--- src/rtl/mem_arbiter.sv ---
// Two-requester (IFU/LSU) arbiter for the single core-side RAM port, one transaction in flight.
// Build option: define MEM_ARB_RR_EN for round-robin tie-break; default is fixed LSU-over-IFU priority.
module mem_arbiter #(
    parameter int AW = 64,
    parameter int DW = 64
) (
    input  logic              clk,
    input  logic              rst_n,
    input  logic              ifu_cen_i,
    input  logic [AW-1:0]     ifu_addr_i,
    input  logic [2:0]        ifu_size_i,
    output logic [DW-1:0]     ifu_rdata_o,
    output logic              ifu_valid_o,
    input  logic              lsu_cen_i,
    input  logic              lsu_wen_i,
    input  logic [AW-1:0]     lsu_addr_i,
    input  logic [2:0]        lsu_size_i,
    input  logic [DW-1:0]     lsu_wdata_i,
    input  logic [DW/8-1:0]   lsu_wmask_i,
    output logic [DW-1:0]     lsu_rdata_o,
    output logic              lsu_valid_o,
    output logic              mem_cen_o,
    output logic              mem_wen_o,
    output logic [AW-1:0]     mem_addr_o,
    output logic [2:0]        mem_size_o,
    output logic [DW-1:0]     mem_wdata_o,
    output logic [DW/8-1:0]   mem_wmask_o,
    input  logic [DW-1:0]     mem_rdata_i,
    input  logic              mem_valid_i
);

    // state  | meaning
    // IDLE   | no transaction in flight, arbitrate pending/incoming requests
    // GNT_IF | IFU owns the memory port, waiting for mem_valid_i
    // GNT_LS | LSU owns the memory port, waiting for mem_valid_i
    typedef enum logic [1:0] {
        IDLE   = 2'd0,
        GNT_IF = 2'd1,
        GNT_LS = 2'd2
    } state_t;

    state_t              r_state;
    logic                r_pend_if;
    logic                r_pend_ls;
    logic [AW-1:0]       r_if_addr;
    logic [2:0]          r_if_size;
    logic                r_ls_wen;
    logic [AW-1:0]       r_ls_addr;
    logic [2:0]          r_ls_size;
    logic [DW-1:0]       r_ls_wdata;
    logic [DW/8-1:0]     r_ls_wmask;
    logic [DW-1:0]       r_ifu_rdata;
    logic [DW-1:0]       r_lsu_rdata;
    logic                r_mem_cen;
    logic                r_mem_wen;
    logic [AW-1:0]       r_mem_addr;
    logic [2:0]          r_mem_size;
    logic [DW-1:0]       r_mem_wdata;
    logic [DW/8-1:0]     r_mem_wmask;
`ifdef MEM_ARB_RR_EN
    logic                r_last_ls;
`endif

    logic                w_resp_if;
    logic                w_resp_ls;
    logic                w_cap_if;
    logic                w_cap_ls;
    logic                w_req_if;
    logic                w_req_ls;
    logic                w_pick_ls;
    logic                w_pick_if;
    logic [AW-1:0]       w_if_addr;
    logic [2:0]          w_if_size;
    logic                w_ls_wen;
    logic [AW-1:0]       w_ls_addr;
    logic [2:0]          w_ls_size;
    logic [DW-1:0]       w_ls_wdata;
    logic [DW/8-1:0]     w_ls_wmask;

    assign w_resp_if = (r_state == GNT_IF) && mem_valid_i;
    assign w_resp_ls = (r_state == GNT_LS) && mem_valid_i;

    // A request in the same cycle as its own response is accepted (set beats clear).
    assign w_cap_if = ifu_cen_i && (!r_pend_if || w_resp_if);
    assign w_cap_ls = lsu_cen_i && (!r_pend_ls || w_resp_ls);

    assign w_req_if = r_pend_if || ifu_cen_i;
    assign w_req_ls = r_pend_ls || lsu_cen_i;

`ifdef MEM_ARB_RR_EN
    assign w_pick_ls = w_req_ls && (!w_req_if || !r_last_ls);
`else
    assign w_pick_ls = w_req_ls;
`endif
    assign w_pick_if = w_req_if && !w_pick_ls;

    // Buffered request wins; otherwise bypass the same-cycle request.
    assign w_if_addr  = r_pend_if ? r_if_addr  : ifu_addr_i;
    assign w_if_size  = r_pend_if ? r_if_size  : ifu_size_i;
    assign w_ls_wen   = r_pend_ls ? r_ls_wen   : lsu_wen_i;
    assign w_ls_addr  = r_pend_ls ? r_ls_addr  : lsu_addr_i;
    assign w_ls_size  = r_pend_ls ? r_ls_size  : lsu_size_i;
    assign w_ls_wdata = r_pend_ls ? r_ls_wdata : lsu_wdata_i;
    assign w_ls_wmask = r_pend_ls ? r_ls_wmask : lsu_wmask_i;

    always_ff @(posedge clk) begin
        if (!rst_n) begin
            r_state     <= IDLE;
            r_pend_if   <= 1'b0;
            r_pend_ls   <= 1'b0;
            r_if_addr   <= '0;
            r_if_size   <= '0;
            r_ls_wen    <= 1'b0;
            r_ls_addr   <= '0;
            r_ls_size   <= '0;
            r_ls_wdata  <= '0;
            r_ls_wmask  <= '0;
            r_ifu_rdata <= '0;
            r_lsu_rdata <= '0;
            r_mem_cen   <= 1'b0;
            r_mem_wen   <= 1'b0;
            r_mem_addr  <= '0;
            r_mem_size  <= '0;
            r_mem_wdata <= '0;
            r_mem_wmask <= '0;
`ifdef MEM_ARB_RR_EN
            r_last_ls   <= 1'b0;
`endif
        end else begin
            if (w_cap_if) begin
                r_if_addr <= ifu_addr_i;
                r_if_size <= ifu_size_i;
            end
            if (w_cap_ls) begin
                r_ls_wen   <= lsu_wen_i;
                r_ls_addr  <= lsu_addr_i;
                r_ls_size  <= lsu_size_i;
                r_ls_wdata <= lsu_wdata_i;
                r_ls_wmask <= lsu_wmask_i;
            end
            r_pend_if <= w_cap_if || (r_pend_if && !w_resp_if);
            r_pend_ls <= w_cap_ls || (r_pend_ls && !w_resp_ls);

            if (w_resp_if) r_ifu_rdata <= mem_rdata_i;
            if (w_resp_ls) r_lsu_rdata <= mem_rdata_i;

            case (r_state)
                IDLE: begin
                    r_mem_cen <= 1'b0;
                    if (w_pick_ls) begin
                        r_state     <= GNT_LS;
                        r_mem_cen   <= 1'b1;
                        r_mem_wen   <= w_ls_wen;
                        r_mem_addr  <= w_ls_addr;
                        r_mem_size  <= w_ls_size;
                        r_mem_wdata <= w_ls_wdata;
                        r_mem_wmask <= w_ls_wmask;
`ifdef MEM_ARB_RR_EN
                        r_last_ls   <= 1'b1;
`endif
                    end else if (w_pick_if) begin
                        r_state     <= GNT_IF;
                        r_mem_cen   <= 1'b1;
                        r_mem_wen   <= 1'b0;
                        r_mem_addr  <= w_if_addr;
                        r_mem_size  <= w_if_size;
                        r_mem_wdata <= '0;
                        r_mem_wmask <= '0;
`ifdef MEM_ARB_RR_EN
                        r_last_ls   <= 1'b0;
`endif
                    end
                end
                GNT_IF, GNT_LS: begin
                    r_mem_cen <= 1'b0;
                    if (mem_valid_i) r_state <= IDLE;
                end
                default: begin
                    r_state   <= IDLE;
                    r_mem_cen <= 1'b0;
                end
            endcase
        end
    end

    assign ifu_valid_o = w_resp_if;
    assign lsu_valid_o = w_resp_ls;
    assign ifu_rdata_o = w_resp_if ? mem_rdata_i : r_ifu_rdata;
    assign lsu_rdata_o = w_resp_ls ? mem_rdata_i : r_lsu_rdata;

    assign mem_cen_o   = r_mem_cen;
    assign mem_wen_o   = r_mem_wen;
    assign mem_addr_o  = r_mem_addr;
    assign mem_size_o  = r_mem_size;
    assign mem_wdata_o = r_mem_wdata;
    assign mem_wmask_o = r_mem_wmask;

endmodule

--- config.mk ---
export PLATFORM = asap7
export DESIGN_NAME = mem_arbiter
export DESIGN_NICKNAME = d
export VERILOG_FILES = /design/src/rtl/mem_arbiter.sv
export SDC_FILE = /design/constraint.sdc
export NUM_CORES = 1
export LEC_CHECK = 0
export ABC_CLOCK_PERIOD_IN_PS = 544
export BUFFER_PORTS_ARGS = -buffer_cell BUFx3_ASAP7_75t_R
export CAP_MARGIN = 30
export CELL_PAD_IN_SITES_DETAIL_PLACEMENT = 0
export CELL_PAD_IN_SITES_GLOBAL_PLACEMENT = 1
export CORE_MARGIN = 2
export CORE_UTILIZATION = 47
export CORNER = TC
export CTS_CLUSTER_SIZE = 14
export DETAILED_ROUTE_END_ITERATION = 8
export PLACE_DENSITY_LB_ADDON = 0.1
export SYNTH_ARGS = -nofsm -noshare
export SYNTH_HDL_FRONTEND = slang
export SYNTH_SLANG_ARGS = --single-unit
--- constraint.sdc ---
# times in ps, capacitances in fF
create_clock -name clk -period 544 [get_ports clk]
set_input_delay 54.4 -clock clk [delete_from_list [all_inputs] [get_ports clk]]
set_output_delay 54.4 -clock clk [all_outputs]
set_load 1 [all_outputs]
==> metrics.md, run 1 <==
| Metric | Value |
|---|---|
| Vias in the first global route | about 25000 |
| CP endpoint kind | primary output |
| Drt drc | 0 |
| CTS root buffer | BUFx8 |
| PostCTS Resize Cnt | 0 |
| Die W | ~31 um |
| CTS tree | built |
| Layout area overhead | 20.5% |
| Final instance area | 424 um^2 |
| #FFs+latches synth | 480 |
| Avg Inst Size Synth | ~0.12 um^2 |
| Slew margin rel. | -0.000247 |
| Synth top area share | 0.398 |
| Area of the multi-input gates | around 180 um^2 |
| Gr ovfl total | 0 |
| Slowest CP cell | AND3x1 |
| Critical path, cell by cell | INVx1 -> AND3x1 -> BUFx3 -> AND2x2 -> OR2x2 -> BUFx3 |
| Ratio of cells with drive above 1 in the final layout | 0.521 |
| ANT nets after route | 0 |
| H-tree depth | 2 |
| Worst skew pair latency | between 90 and 100 ps |
| Largest stage delay on the critical path | 73 ps |
| Cell count after synthesis | 2833 |
| Max Buffers Root-to-Sink | 3 |
| WP data arrival | about 430 ps |
| Final setup fails | 0 |
| CP Class | flip-flop to primary output |
| Die H | 31.4 um |
| All-Layer GR Usage | 0.115 |
| DRT Pass-1 Iters | 4 |
| Hold slack | around 6.1 ps |
| Port bufs | between 500 and 600 |
| Hold-fix buffers, CTS | 262 |
| Worst min path class | input pin to flip-flop |
| Worst-margin pin slew | 320 ps |
| # fillers | about 3900 |
| Net Count, Synth | about 3100 |
| Unique masters post-synth | 24 |
| Placer Congestion | between 0.5 and 0.6 |
| Highest net fanout along the worst path | 33 |
| Vias/cell | around 7.4 |
| Wire per inst | between 2 and 3 um |
| TritonCTS sink count | between 400 and 500 |
| Leak | about 420 nW |
| Final period util | 0.897 |
| M4 WL post-DR | between 1000 and 1500 um |
| Commonest cells after routing, fill and taps aside | BUFx3 (567), DFFHQNx1 (479), INVx1 (349) |
| Failing checks | max-slew violations |
| Initial core utilization | 0.478 |
| # diodes | 0 |
| Worst VDD drop | between 3000 and 4000 uV |
| M3 wire length | ~4400 um |
| RSZ-0062 raised after global routing | false |
| Skew final | 8.85 ps |
| YS warnings | 1 |
| Placed cell areas | roughly 400 um^2 |
| Sequential Area | around 140 um^2 |
| Die area | 983 um^2 |
| Synth area leaders | DFFHQNx1 (40%), OA21x2 (10%), OA211x2 (8.2%), AO21x1 (6.8%), NOR2x1 (5.5%) |
| Fin Setup TNS | 0 ps |
| Sequential-to-total area share from yosys stat | 0.398 |
| Status | finished with violations |
| Startpoint types | flip-flop |
| First-pass GRT wire length | around 15000 um |
| Core area | about 740 um^2 |
| Cell Area, Synth | 352 um^2 |
| Post-Route Utilization | 0.576 |
| M2 wire length | ~3800 um |
| CTS buffer count | 40 |
| Max Cap Violations | 0 |
| Fin. max-slew vios | 2 |
| Fmax | 2050 MHz |
| Number of DRC markers in iteration 0 | 570 |
| Commonest non-fill, non-tap cell in the layout | BUFx3 |
| I/O Pins | about 550 |
| Power per cell area | 6430 nW/um^2 |
| DPL Wire Length | between 6000 and 7000 um |
| Vias | around 28000 |
| Post-CTS Setup Repair Bufs | 0 |
| Clk pin slew, worst setup/hold paths | 17 ps |
| WP buf/inv | 3 |
| Largest delay share family, worst path | simple AND/OR/NAND/NOR gates |
| Pin count of the biggest net entering global routing | between 150 and 200 |
| Final hold violations | 0 |
| Tmin final | ~490 ps |
| Synth area leader | DFFHQNx1 |
| CP Data Required Time | ~490 ps |
| FP Rows | 100 |
| CP dominant cell by count | BUFx3 |
| Final nets | ~3700 |
| Final WL | between 9000 and 10000 um |
## stage by stage
stage | power [mW] | setup WS (ps) | cells
after floorplan | 1.66 | 259 | 2833
after global placement | 1.83 | 162 | 3403
after CTS | 2.74 | 49.8 | 3715
after detailed placement | 1.83 | 152 | 3403
after global routing | 2.80 | 34.2 | 3720
final | 2.73 | 55.8 | 3720
## cell usage after synthesis
cell / instances
DFFHQNx1: 480
INVx1: 351
OA21x2: 347
AO21x1: 275
OA211x2: 247
NOR2x1: 223
BUFx2: 200
AND2x2: 177
AND3x1: 143
OR2x2: 128
BUFx3: 56
AOI21x1: 49
AOI211x1: 47
AOI221x1: 47
NAND2x1: 24
OR4x1: 20
BUFx6f: 5
BUFx4f: 4
INVx2: 3
AND4x1: 2
AO31x2: 2
AND4x2: 1
AO221x1: 1
OR3x1: 1
## sequential cells by signal (all words and copies together), names as in the netlist
register / count
r_pend_ls: 1
r_ls_wdata: 64
mem_wen_o: 1
mem_addr_o: 64
r_pend_if: 1
r_state: 2
r_if_addr: 64
r_ls_wmask: 8
r_ls_addr: 64
mem_wmask_o: 8
r_ls_wen: 1
r_lsu_rdata: 64
mem_cen_o: 1
mem_size_o: 3
r_if_size: 3
mem_wdata_o: 64
r_ls_size: 3
r_ifu_rdata: 64
## final timing paths
check | from | to | slack [ps] | cells past startpoint
max | r_state[1]$_SDFFE_PN0P_ | lsu_rdata_o[22] | 56 | 6
max reg2reg | r_pend_ls$_SDFF_PN0_ | mem_addr_o[58]$_SDFFE_PN0P_ | 177 | 4
min | ifu_addr_i[0] | r_if_addr[0]$_SDFFE_PN0P_ | 6 | 3
min reg2reg | mem_addr_o[15]$_SDFFE_PN0P_ | mem_addr_o[15]$_SDFFE_PN0P_ | 62 | 1
## power breakdown
part / total (mW) / internal, mW / switching (mW) / leakage [nW]
logic: 0.638 / 0.334 / 0.303 / 288
clock network: 0.886 / 0.498 / 0.388 / 20.4
registers: 1.20 / 1.16 / 0.0398 / 108
total: 2.73 / 2.00 / 0.731 / 416
## tightest hold or removal path, delay by kind of cell
kind            cells  cell delay [ps]
buf+inv             2               31
compound gates      1               30
## cells by family (layout without fill, tap and decap cells)
family / after synthesis / count (layout) / share of synthesized area
compound gates: 1015 / 1015 / 0.320
simple gates: 719 / 719 / 0.180
buf+inv: 619 / 1255 / 0.103
flops: 480 / 480 / 0.398
## final cells by class
type	instances	share of cell area
sequential	480	0.330
clock inverter	1	0.000344
timing repair buffer	851	0.171
tap	251	0.0173
inverter	354	0.0368
multi-input combinational	1734	0.414
clock buffer	49	0.0307
## layer usage
layer / global-route usage / up-vias
M7: 0 / -
M3: 0.218 / 1693
M4: 0.0483 / 375
M5: 0.0349 / 2
M6: 0 / 0
M2: 0.264 / 14800
M1: - / 10700
Power figures use the tool's default switching activity.
==> inputs of run 2 (changes only) <==
--- a/config.mk
+++ b/config.mk
@@ -15,6 +15,7 @@
 export CORNER = TC
 export CTS_CLUSTER_SIZE = 14
 export DETAILED_ROUTE_END_ITERATION = 8
+export HOLD_SLACK_MARGIN = 12.0
 export PLACE_DENSITY_LB_ADDON = 0.1
 export SYNTH_ARGS = -nofsm -noshare
 export SYNTH_HDL_FRONTEND = slang
==> run 2 against run 1 <==
Compared with the run above: the flow still finishes with violations (max-slew violations); sequential power about the same; clock power is essentially flat; non-clock buffer count is 218 higher; global-route usage up 0.43 points; hold slack better by 12 ps; die area did not move; combinational power up 4.4%; sequential cell count is the same; first-iteration DRC count is 10% lower; cell count grew 5.9%; critical path type unchanged; largest power group unchanged.
==> metrics.md, run 2 (same netlist as run 1, synthesis figures left out) <==
| Metric | Value |
|---|---|
| Commonest non-fill, non-tap cell in the layout | BUFx3 |
| DRT Pass-1 Iters | 4 (unchanged) |
| Vias | 28700 (+4.0%) |
| Layout area overhead | 25.0% |
| Worst min path class | input pin to flip-flop |
| Tmin final | 488 ps (+0.0288 ps) |
| Combinational share of power | 0.242 (+0.008) |
| WP data arrival | 434 ps (about the same) |
| Worst r2r dst | mem_addr_o[50]$_SDFFE_PN0P_ |
| ANT nets after route | 0 (unchanged) |
| H-tree depth | 2 (unchanged) |
| Hold EP | mem_addr_o[26]$_SDFFE_PN0P_ |
| Hold slack | 18.0 ps (+11.9 ps) |
| Initial core utilization | 0.478 (unchanged) |
| Wire per inst | 2.60 um (-2.4%) |
| Clock power share | 0.322 (-0.003) |
| Max Buffers Root-to-Sink | 3 (unchanged) |
| CTS root buffer | BUFx8 |
| Slew margin rel. | -0.00906 (-0.00882) |
| Number of DRC markers in iteration 0 | 511 (-10%) |
| Worst skew pair latency | 93 ps (about the same) |
| All-Layer GR Usage | 0.119 (+0.00428) |
| Clk pin slew, worst setup/hold paths | 13 ps (-4 ps) |
| Reg power frac | 0.436 (-0.005) |
| Leak | 431 nW (+3.6%) |
| Final setup fails | 0 (unchanged) |
| CP endpoint kind | primary output |
| Max Cap Violations | 0 (unchanged) |
| Switching share of power | 0.269 (+0.000858) |
| CP Class | flip-flop to primary output |
| CTS tree | built |
| FF-to-FF setup slack | 175 ps (-2 ps) |
| Final hold violations | 0 (unchanged) |
| Fin Setup TNS | 0 ps (unchanged) |
| Pin count of the biggest net entering global routing | 176 (unchanged) |
| Final nets | 3955 (+5.8%) |
| Final period util | 0.897 (about the same) |
| Port bufs | 546 (unchanged) |
| Startpoint types | flip-flop |
| Placer Congestion | 0.552 (unchanged) |
| Gr ovfl total | 0 (unchanged) |
| Die area | 983 um^2 (unchanged) |
| Vias/cell | 7.30 (-1.7%) |
| WHS Path Cells | 5 (+2) |
| Status | finished with violations |
| Skew final | 9.10 ps (+0.246 ps) |
| Failing checks | max-slew violations |
| # diodes | 0 (unchanged) |
| Worst VDD drop | 3970 uV (+0.59%) |
| FP Rows | 100 (unchanged) |
| CTS buffer count | 40 (unchanged) |
| Worst-margin pin slew | 323 ps (+2.82 ps) |
| RR Startpoint | r_pend_ls$_SDFF_PN0_ |
| P_sw | 0.741 mW (+1.4%) |
| P_int | 2.01 mW (+0.98%) |
| CP Data Required Time | 490 ps (about the same) |
| Vias in the first global route | 26200 (+4.7%) |
| Highest net fanout along the worst path | 33 (unchanged) |
| Core area | 736 um^2 (unchanged) |
| Die W | 31.4 um (unchanged) |
| Final WL | 10200 um (+3.3%) |
| DPL Wire Length | 6670 um (unchanged) |
| Ratio of cells with drive above 1 in the final layout | 0.550 (+0.0283) |
| Worst reg2reg path depth | 4 (unchanged) |
| Fin. max-slew vios | 6 (+4) |
| Fmax | 2050 MHz (about the same) |
| Hold path start | lsu_addr_i[26] |
| I/O Pins | 547 (unchanged) |
| Post-Route Utilization | 0.598 (+0.0216) |
| RSZ-0062 raised after global routing | false |
| First-pass GRT wire length | 15400 um (+3.8%) |
| Design Power | 2.76 mW (+1.1%) |
| Commonest cells after routing, fill and taps aside | BUFx3 (567), BUFx2 (491), DFFHQNx1 (479) |
| Die H | 31.4 um (unchanged) |
| Power per cell area | 6270 nW/um^2 (-2.6%) |
| TritonCTS sink count | 480 (unchanged) |
| Drt drc | 0 (unchanged) |
[run 2: cell types whose count changed in the layout (fill, tap and decap cells not counted), sizes merged]
| cell | before | now |
|---|---|---|
| BUF | 900 | 1118 |
[run 2: cell type report]
cell class / count / area (um^2)
clock inverters: 1 / 0.146
fillers: 3939 / 296
repair buffers: 1069 / 88.3
well taps: 251 / 7.32
flip-flops and latches: 480 / 140
multi-input cells: 1734 / 176
inverters: 354 / 15.6
clock buffers: 49 / 13.0
[run 2: power by group through the flow]
stage | sequential [mW] | combinational (mW) | clock (mW)
finish | 1.20 | 0.666 | 0.888
global route | 1.21 | 0.698 | 0.927
CTS | 1.20 | 0.666 | 0.896
detailed placement | 1.23 | 0.602 | 0
global placement | 1.23 | 0.597 | 0
floorplan | 1.23 | 0.439 | 0
[run 2: how the worst max path moves through the flow]
stage	endpoint	from	cells after the start
final	lsu_rdata_o[22]	r_state[1]$_SDFFE_PN0P_	6
after global routing	lsu_rdata_o[20]	r_state[1]$_SDFFE_PN0P_	6
after CTS	lsu_rdata_o[20]	r_state[1]$_SDFFE_PN0P_	6
after detailed placement	mem_wdata_o[17]$_SDFFE_PN0P_	lsu_cen_i	6
after global placement	mem_addr_o[47]$_SDFFE_PN0P_	lsu_cen_i	6
after floorplan	lsu_rdata_o[10]	r_state[1]$_SDFFE_PN0P_	6
[run 2: repair_timing]
item | in CTS | in global routing
hold buffers | 483 | 0
endpoints found under the hold margin | 385 | 0
setup buffers | 0 | 0
resized for setup | 0 | 0
[run 2: per-layer routing]
metal / track usage / routed length (um) / up-vias
M1: - / - / 11200
M2: 0.273 / 3890 / 15400
M3: 0.229 / 4650 / 1764
M4: 0.0483 / 1200 / 378
M5: 0.0359 / 498 / 6
M6: 0 / 0 / 2
M7: 0 / 0 / -
[run 2: critical path, stage by stage, from the launching register on]
cell,delay [ps]
DFFHQNx1,70
INVx1,33
AND3x1,72
BUFx3,68
AND2x2,39
OR2x2,19
BUFx3,16
[run 2: stage by stage]
step,instance area (um^2),std cells,setup WS [ps]
finish,440,3938,55.8
global placement,391,3403,162
CTS,439,3936,49.8
detailed placement,391,3403,152
global route,440,3938,34.2
floorplan,352,2833,259
==> inputs of run 3 (changes only) <==
==> config.mk (replaced) <==
export PLATFORM = asap7
export DESIGN_NAME = mem_arbiter
export DESIGN_NICKNAME = d
export VERILOG_FILES = /design/src/rtl/mem_arbiter.sv
export SDC_FILE = /design/constraint.sdc
export NUM_CORES = 1
export LEC_CHECK = 0
export ABC_CLOCK_PERIOD_IN_PS = 544
export BUFFER_PORTS_ARGS = -buffer_cell BUFx3_ASAP7_75t_R
export CAP_MARGIN = 30
export CORE_MARGIN = 2
export CORE_UTILIZATION = 35
export CORNER = TC
export CTS_CLUSTER_SIZE = 14
export DETAILED_ROUTE_END_ITERATION = 8
export HOLD_SLACK_MARGIN = 12.0
export SYNTH_ARGS = -nofsm -noshare
export SYNTH_HDL_FRONTEND = slang
export SYNTH_SLANG_ARGS = --single-unit
==> run 3 against run 2 <==
Compared with the run above: the flow still finishes with violations (max-slew violations); total power rose by 1.7%; clock power rose by 3.5%; final area rose by 2.1%; cell count rose by 3.9%; core utilization fell by 14 points; clock skew rose by 0.50 ps; sequential share of layout area fell by 0.65 points; worst setup slack got worse by 15 ps; sequential cell count did not move; die area rose by 30%; largest cell class unchanged; largest power group unchanged.
==> metrics.md, run 3 (same netlist as run 1, synthesis figures left out) <==
| Metric | Value |
|---|---|
| WP buf/inv | 3 (unchanged) |
| Critical path, cell by cell | INVx1 -> AND3x1 -> BUFx6f -> AND2x2 -> OR2x2 -> BUFx3 |
| Final nets | 4059 (+2.6%) |
| All-Layer GR Usage | 0.0967 (-0.0227) |
| Status | finished with violations |
| Fmax | 1990 MHz (-3.0%) |
| Final WL | 10700 um (+4.9%) |
| Vias | 29100 (+1.1%) |
| Core area | 991 um^2 (+35%) |
| CP Data Required Time | 490 ps (about the same) |
| Power per cell area | 6240 nW/um^2 (-0.36%) |
| Leak | 439 nW (+2.0%) |
| Skew final | 9.60 ps (+0.500 ps) |
| Drt drc | 0 (unchanged) |
| Final setup fails | 0 (unchanged) |
| Startpoint types | flip-flop |
| Vias/cell | 7.11 (-2.6%) |
| Die H | 35.7 um (+14%) |
| Post-Route Utilization | 0.453 (-0.144) |
| Number of DRC markers in iteration 0 | 540 (+5.7%) |
| Post-CTS Setup Repair Bufs | 0 (unchanged) |
| CP endpoint kind | primary output |
| H-tree depth | 2 (unchanged) |
| Wire per inst | 2.63 um (+1.0%) |
| Die area | 1270 um^2 (+30%) |
| I/O Pins | 547 (unchanged) |
| Failing checks | max-slew violations |
| DRT Pass-1 Iters | 4 (unchanged) |
| Commonest non-fill, non-tap cell in the layout | BUFx2 |
| # diodes | 0 (unchanged) |
| Port bufs | 546 (unchanged) |
| Slowest CP cell | AND3x1 |
| Largest stage delay on the critical path | 96 ps (+23 ps) |
| Ratio of cells with drive above 1 in the final layout | 0.563 (+0.0135) |
| Tmin final | 503 ps (+15.0 ps) |
| ANT nets after route | 0 (unchanged) |
| Worst VDD drop | 2950 uV (-26%) |
| CTS buffer count | 40 (unchanged) |
| Slew margin rel. | -0.137 (-0.128) |
| PostCTS Resize Cnt | 0 (unchanged) |
| Max Cap Violations | 0 (unchanged) |
| Commonest cells after routing, fill and taps aside | BUFx2 (589), BUFx3 (578), DFFHQNx1 (478) |
| Post-Place Cells | 3457 (+1.6%) |
| Clk pin slew, worst setup/hold paths | 13 ps (about the same) |
| Pin count of the biggest net entering global routing | 123 (-30%) |
| First-pass GRT wire length | 15700 um (+2.2%) |
| Initial core utilization | 0.355 (-0.123) |
| FF-to-FF setup slack | 136 ps (-39 ps) |
| RSZ-0062 raised after global routing | false |
| Hold-fix buffers, CTS | 573 (+19%) |
| CTS tree | built |
| Vias in the first global route | 25800 (-1.5%) |
| DPL Wire Length | 7000 um (+4.9%) |
| Layout area overhead | 27.7% |
| TritonCTS sink count | 480 (unchanged) |
| Final cell count without fillers | 4090 (+3.9%) |
| Final hold violations | 0 (unchanged) |
| Largest delay share family, worst path | simple AND/OR/NAND/NOR gates |
| Gr ovfl total | 0 (unchanged) |
| Die W | 35.7 um (+14%) |
| Placer Congestion | 0.557 (+0.94%) |
| # fillers | 4981 (+26%) |
| Fin Setup TNS | 0 ps (unchanged) |
| WP data arrival | 449 ps (+15 ps) |
| Worst min path class | input pin to flip-flop |
| Final period util | 0.925 (+0.0275) |
| FP Rows | 116 (+16%) |
| Worst skew pair latency | 98 ps (+5 ps) |
| M2 wire length | 4440 um (+14%) |
| Fin. max-slew vios | 43 (+37) |
| Worst-margin pin slew | 364 ps (+40.9 ps) |
| Max Buffers Root-to-Sink | 3 (unchanged) |
| M3 wire length | 4550 um (-2.2%) |
| M4 WL post-DR | 1340 um (+12%) |
| Highest net fanout along the worst path | 41 (+24%) |
| CP Class | flip-flop to primary output |
| Design Power | 2.80 mW (+1.7%) |
| CTS root buffer | BUFx8 |
[run 3: cell count changes in the layout (fill, tap and decap cells not counted), moves of 2 or more]
| cell | change |
|---|---|
| BUFx2 | +98 |
| BUFx24 | -2 |
| BUFx3 | +11 |
| BUFx6f | +4 |
[run 3: path summary, 6_finish.rpt]
kind | startpoint | to | cells after the start
setup / recovery | r_state[1]$_SDFFE_PN0P_ | lsu_rdata_o[49] | 6
hold / removal | mem_rdata_i[52] | r_ifu_rdata[52]$_SDFF_PN0_ | 4
setup reg to reg | r_pend_ls$_SDFF_PN0_ | r_ls_wdata[10]$_SDFFE_PN0P_ | 4
hold reg to reg | mem_addr_o[40]$_SDFFE_PN0P_ | mem_addr_o[40]$_SDFFE_PN0P_ | 1
[run 3: final cells by class]
class                   count  area [um^2]  area share
repair buffers           1173         95.4       0.212
well taps                 291         8.49      0.0189
inverters                 354         15.6      0.0347
multi-input cells        1734          176       0.391
clock buffers              55         13.4      0.0299
clock inverters             3        0.642     0.00143
flip-flops and latches    480          140       0.312
[run 3: report_power, final]
| group | switching [mW] | internal [mW] |
|---|---|---|
| Clock | 0.407 | 0.512 |
| Combinational | 0.317 | 0.364 |
| Sequential | 0.0409 | 1.16 |
[run 3: stage by stage]
step / setup WS [ps] / hold slack (ps) / instance area, um^2
after floorplan: 259 / 58.8 / 352
after global placement: 152 / 61.0 / 393
after detailed placement: 150 / 60.0 / 393
after CTS: 39.1 / 12.0 / 449
after global routing: 16.8 / 12.0 / 449
final: 40.8 / 21.2 / 449
[run 3: metal layers]
metal  part of all wire  up-vias  track usage
M1                    -    11400            -
M2                 0.41    15600        0.236
M3                 0.42     1751        0.174
M4                 0.13      302       0.0446
M5                0.037        0       0.0216
M6                    0        0            0
M7                    0        -            0
[run 3: worst register-to-register path: cells and delay by family (launching register included)]
family	cells	stage delay [ps]
AOI/OAI and AO/OA	3	228
DFF	1	106
buffers and inverters	1	55
